[src/rtl/full_subtractor.sv]
// Registered ripple-borrow subtractor: {co, s} = a - b - c, one-cycle latency.
// Optional sticky borrow flag enabled by defining FULL_SUBTRACTOR_STICKY_BORROW_EN.
module full_subtractor #(
    parameter int WIDTH = 1
) (
    input  logic             clk,
    input  logic             rst_n,
    input  logic             in_valid,
    input  logic [WIDTH-1:0] a,
    input  logic [WIDTH-1:0] b,
    input  logic             c,
`ifdef FULL_SUBTRACTOR_STICKY_BORROW_EN
    input  logic             borrow_clr,
    output logic             borrow_sticky,
`endif
    output logic             out_valid,
    output logic [WIDTH-1:0] s,
    output logic             co
);

    logic [WIDTH:0]   bin;
    logic [WIDTH-1:0] diff;

    logic [WIDTH-1:0] s_q,  s_d;
    logic             co_q, co_d;
    logic             vld_q;

    // Chain of 1-bit full-subtractor cells, borrow rippling from LSB.
    always_comb begin
        bin[0] = c;
        diff   = '0;
        for (int i = 0; i < WIDTH; i++) begin
            diff[i]  = a[i] ^ b[i] ^ bin[i];
            bin[i+1] = (~a[i] & b[i]) | (~a[i] & bin[i]) | (b[i] & bin[i]);
        end
    end

    // Capture a new result only when operands are valid; otherwise hold.
    always_comb begin
        s_d  = s_q;
        co_d = co_q;
        if (in_valid) begin
            s_d  = diff;
            co_d = bin[WIDTH];
        end
    end

    // Result and valid registers.
    always_ff @(posedge clk or negedge rst_n) begin
        if (!rst_n) begin
            s_q   <= '0;
            co_q  <= 1'b0;
            vld_q <= 1'b0;
        end else begin
            s_q   <= s_d;
            co_q  <= co_d;
            vld_q <= in_valid;
        end
    end

    assign s         = s_q;
    assign co        = co_q;
    assign out_valid = vld_q;

`ifdef FULL_SUBTRACTOR_STICKY_BORROW_EN
    logic sticky_q, sticky_d;

    // A fresh borrow sets the flag; set has priority over clear.
    always_comb begin
        sticky_d = (in_valid & bin[WIDTH]) | (sticky_q & ~borrow_clr);
    end

    // Sticky flag register, updated alongside co.
    always_ff @(posedge clk or negedge rst_n) begin
        if (!rst_n) begin
            sticky_q <= 1'b0;
        end else begin
            sticky_q <= sticky_d;
        end
    end

    assign borrow_sticky = sticky_q;
`endif

endmodule

[config.mk]
export PLATFORM = ihp-sg13g2
export DESIGN_NAME = full_subtractor
export DESIGN_NICKNAME = d
export VERILOG_FILES = /design/src/rtl/full_subtractor.sv
export SDC_FILE = /design/constraint.sdc
export NUM_CORES = 1
export LEC_CHECK = 0
export ABC_AREA = 1
export BUFFER_PORTS_ARGS = -buffer_cell sg13g2_buf_2
export CORE_AREA = 18 18 81 84
export DETAILED_ROUTE_END_ITERATION = 8
export DIE_AREA = 0 0 99 102
export PLACE_DENSITY_LB_ADDON = 0.15
export RECOVER_POWER = 50
export SLEW_MARGIN = 5
export SYNTH_ARGS = -nofsm -noshare
export SYNTH_HDL_FRONTEND = slang
export SYNTH_SLANG_ARGS = --single-unit
[constraint.sdc]
create_clock -name clk -period 0.8 [get_ports clk]
set_input_delay 0.24 -clock clk [delete_from_list [all_inputs] [get_ports clk]]
set_output_delay 0.24 -clock clk [all_outputs]
set_load 0.01 [all_outputs]
Word level (Yosys, flattened, before mapping)

Cells that the tools add are included.

Register bits after elaboration: 3
Bits in latches: 0
Memory bits (writable): 0
Memory bits (read-only): 0
Bits of input ports: 6
Output and inout port bits: 3
Logic and storage cells: 11
Memories: 0

Add/sub/neg operators: 0
$mul: 0
Div/mod/pow operators: 0
Magnitude comparators: 0
Equal/unequal tests: 0
Shifts and indexed selects: 0
Multiplexer cells: 0
Bitwise logic cells: 8
Reduce and logical (&&, ||, !) cells: 0

Operators by type and width:

| kind              | count |
|---|---|
| bitwise AND 1 bit | 3 |
| bitwise OR 1 bit  | 2 |
| bitwise XOR 1 bit | 2 |
| NOT 1 bit         | 1 |

Longest topological paths before layout

Depth in word-level cells: 4
Gate-level depth with buffers: 6
Depth with buffers taken out: 6

Worst setup path after synthesis

Ideal clock, no wire load.

Path type: input to register
Start point: input port b
End point: register co_q (netlist: co)
Library setup time: 126 ps
Arrival: 440 ps
Required time: 674 ps
Slack: 234 ps
Cell stages on the path: 4
Buffers on the path: 0
Cell sequence: inv_4 -> o21ai_1 -> nand3_1 -> o21ai_1

Longest elaborated chain between the ends: 3
Elaborated cells between the ends (all ways): 4
Those cells by class: bitwise (4)

RTL lines:

| item                 | RTL line | RTL |
|---|---|---|
| start, declared      | 10       | `input logic [WIDTH-1:0] b,` |
| bitwise AND 1 bit    | 34       | `bin[i+1] = (~a[i] & b[i]) \| (~a[i] & bin[i]) \| (b[i] & bin[i]);` |
| bitwise OR 1 bit     | 34       |  |
| bitwise OR 1 bit *   | 34       |  |
| end signal, assigned | 56       | `co_q <= co_d;` |
| end, declared        | 25       | `logic co_q, co_d;` |

Every way passes the cells marked *; elsewhere a longest branch is shown, timed or not.
A chain may end at the register's enable or synchronous reset.

Worst setup path after layout

Start point: register s_q (netlist: s)
End point: output port s

RTL lines:

| item                   | RTL line | RTL |
|---|---|---|
| start, declared        | 24       | `logic [WIDTH-1:0] s_q, s_d;` |
| start signal, assigned | 51       | `s_q <= '0;` |
| start signal, assigned | 55       | `s_q <= s_d;` |
| end, declared          | 17       | `output logic [WIDTH-1:0] s,` |

No word-level cell between the ends.

==> impl_metrics.json <==
{
  "critPathRequiredTime_ns": 0.56,
  "grt_max_degree": 6,
  "cts_tree": "built",
  "die-width_um": 99,
  "p_per_area_nw_per_um2": 993,
  "tightestPinTransition_ns": 0.0910,
  "route.metal4.wl_um": 2,
  "fp-row-count": 17,
  "avgRoutedWirePerCell_um": 20.4,
  "clock-sinks": 3,
  "nWellTaps": 0,
  "yosys_warnings": 1,
  "coreArea_um2": 4010,
  "fmaxAchievable_mhz": 1540,
  "utilization": 0.0986,
  "cts.path.max_buffers": 2,
  "cp.buffers_inverters": 1,
  "post_dp_cell_area_um2": 367,
  "stdcell_count": 31,
  "globalplace.congestion": 0.478,
  "timing.slew.headroom": 0.964,
  "crit_fanout": 2,
  "cts-root-buf": "buf_2",
  "boundaryPins": 9,
  "dp.cells": 27,
  "cts_hold_buf": 0,
  "power.leakage_nw": 225,
  "viasPerCell": 4.81,
  "start_kind": "register",
  "grt.total_usage": 0.0105,
  "reg2reg_depth": 2,
  "ys_ff_latch": 3,
  "syn_area_per_cell_um2": 15.5,
  "worstPathCellList": "buf_2",
  "clkPwrFrac": 0.321,
  "antenna_found_initial": 0,
  "fin_crit_sh": 0.811,
  "cts_made_buffers": 3,
  "drc": 0,
  "critPathMaxStageDelay_ns": 0.19,
  "pre_cts_ws_ns": 0.0969,
  "combPwrFrac": 0.121,
  "yosysTopAreaCell": "dfrbpq_1",
  "die-area_um2": 10100,
  "setup-tns-final_ns": 0,
  "syn_nets": 25,
  "synth_flop_cell": "dfrbpq_1",
  "pwr-share-seq": 0.557,
  "intPower_uw": 314,
  "rsz0062_at_grt": "false",
  "power_switching_uw": 78.6,
  "hold_viol": 0,
  "grt_overflow": 0,
  "cts_resized": 0,
  "clkLatencyLatePin_ns": 0.14,
  "cpLargestDelayFamily": "flip-flops",
  "clk_pin_slew_ns": 0.03,
  "dr.max_layer_used": "Metal4",
  "initial_core_util": 0.0733,
  "postRouteAntennaNets": 0,
  "finalSetupViolCount": 0,
  "drv_slew": 0,
  "synth_cells": 19,
  "routed_wl_um": 633,
  "finalPower_uw": 393,
  "io_buffers": 8,
  "sw_frac_of_total": 0.200,
  "drtIter0Drc": 7,
  "ir_worst_vdd_uv": 594,
  "synth.most_common_cell": "nand2_2",
  "layout.nets": 38,
  "fin_crit_ns": 0.649,
  "netlist.area_leader.share": 0.500,
  "die_h_um": 102,
  "slowest_stage": "dfrbpq_1",
  "drv_fanout": 0,
  "cts_setup_buffers": 0,
  "area_growth_pct": 34.6,
  "n_antenna_cell": 0,
  "wl_metal2_um": 213,
  "vias": 149,
  "clock_skew_ns": 0,
  "post-route-worst-setup-slack_ns": 0.151,
  "synth.top_cells.by_count": "4 x nand2_2, 3 x dfrbpq_1, 3 x nand3_1",
  "arrival_ns": 0.41,
  "fin_area_um2": 396,
  "grt_pass1_wl_um": 993,
  "cp-end-kind": "primary output",
  "synth.distinct_cells": 9,
  "wl_metal3_um": 418,
  "syn_area_um2": 294,
  "layout-drive-gt1-share": 0.516,
  "outcome": "finished clean",
  "cts_max_level": 1,
  "dr.pass1.iters": 4,
  "synth-seq-area-share": 0.500,
  "criticalPathCategory": "register to primary output",
  "min_path_type": "input port to register",
  "grt_pass1_vias": 182,
  "fin_hold_ws_ns": 0.244,
  "min_path_cells": 1,
  "synth_area_leaders": "dfrbpq_1 50%, nand2_2 15%, nand3_1 9.3%",
  "cap_violations": 0,
  "cp_num_cells": 1
}
## final cells by class
| type | count | area [um2] |
|---|---|---|
| Fill cell | 315 | 3610 |
| Clock inverter | 1 | 5.44 |
| Clock buffer | 3 | 27.2 |
| Sequential cell | 3 | 147 |
| Inverter | 4 | 34.5 |
| Timing Repair Buffer | 8 | 68.9 |
| Multi-Input combinational cell | 12 | 112 |
## power by group through the flow
stage / logic (mW) / registers, mW / clock network (mW)
6_report: 0.0477 / 0.219 / 0.126
3_5_place_dp: 0.0499 / 0.221 / 0
4_1_cts: 0.0500 / 0.220 / 0.131
3_3_place_gp: 0.0507 / 0.221 / 0
5_1_grt: 0.0543 / 0.220 / 0.151
2_1_floorplan: 0.0186 / 0.223 / 0
## per-layer routing
layer   track usage  vias to the layer above
Metal5            0                        -
Metal4            0                        0
Metal3       0.0230                        2
Metal2       0.0183                       61
Metal1            -                       86
## path summary, 6_finish.rpt
| path | startpoint | to | slack (ns) |
|---|---|---|---|
| max reg2reg | co$_DFFE_PN0P_ | co$_DFFE_PN0P_ | 0.39 |
| min | in_valid | out_valid$_DFF_PN0_ | 0.24 |
| max | s$_DFFE_PN0P_ | s | 0.15 |
| min reg2reg | co$_DFFE_PN0P_ | co$_DFFE_PN0P_ | 0.29 |
| min in group asynchronous | rst_n | co$_DFFE_PN0P_ | 0.31 |
| max in group asynchronous | rst_n | s$_DFFE_PN0P_ | 0.47 |
## logic make-up (layout without fill, tap and decap cells)
family	after synthesis	after routing	synth area share
compound gates	2	2	0.0617
buf+inv	4	16	0.117
flops	3	3	0.500
simple gates	10	10	0.321
## flip-flops by register name, summed over array words and instances (netlist names)
| signal | cells |
|---|---|
| co | 1 |
| out_valid | 1 |
| s | 1 |
## placed cells by master, fill, tap and decap left out
master	n
nand2_1	2
inv_4	2
buf_2	9
nand2_2	4
inv_2	1
inv_1	2
buf_1	2
nand3_1	3
nand2b_1	1
o21ai_1	2
dfrbpq_1	3
Power figures use the tool's default switching activity.
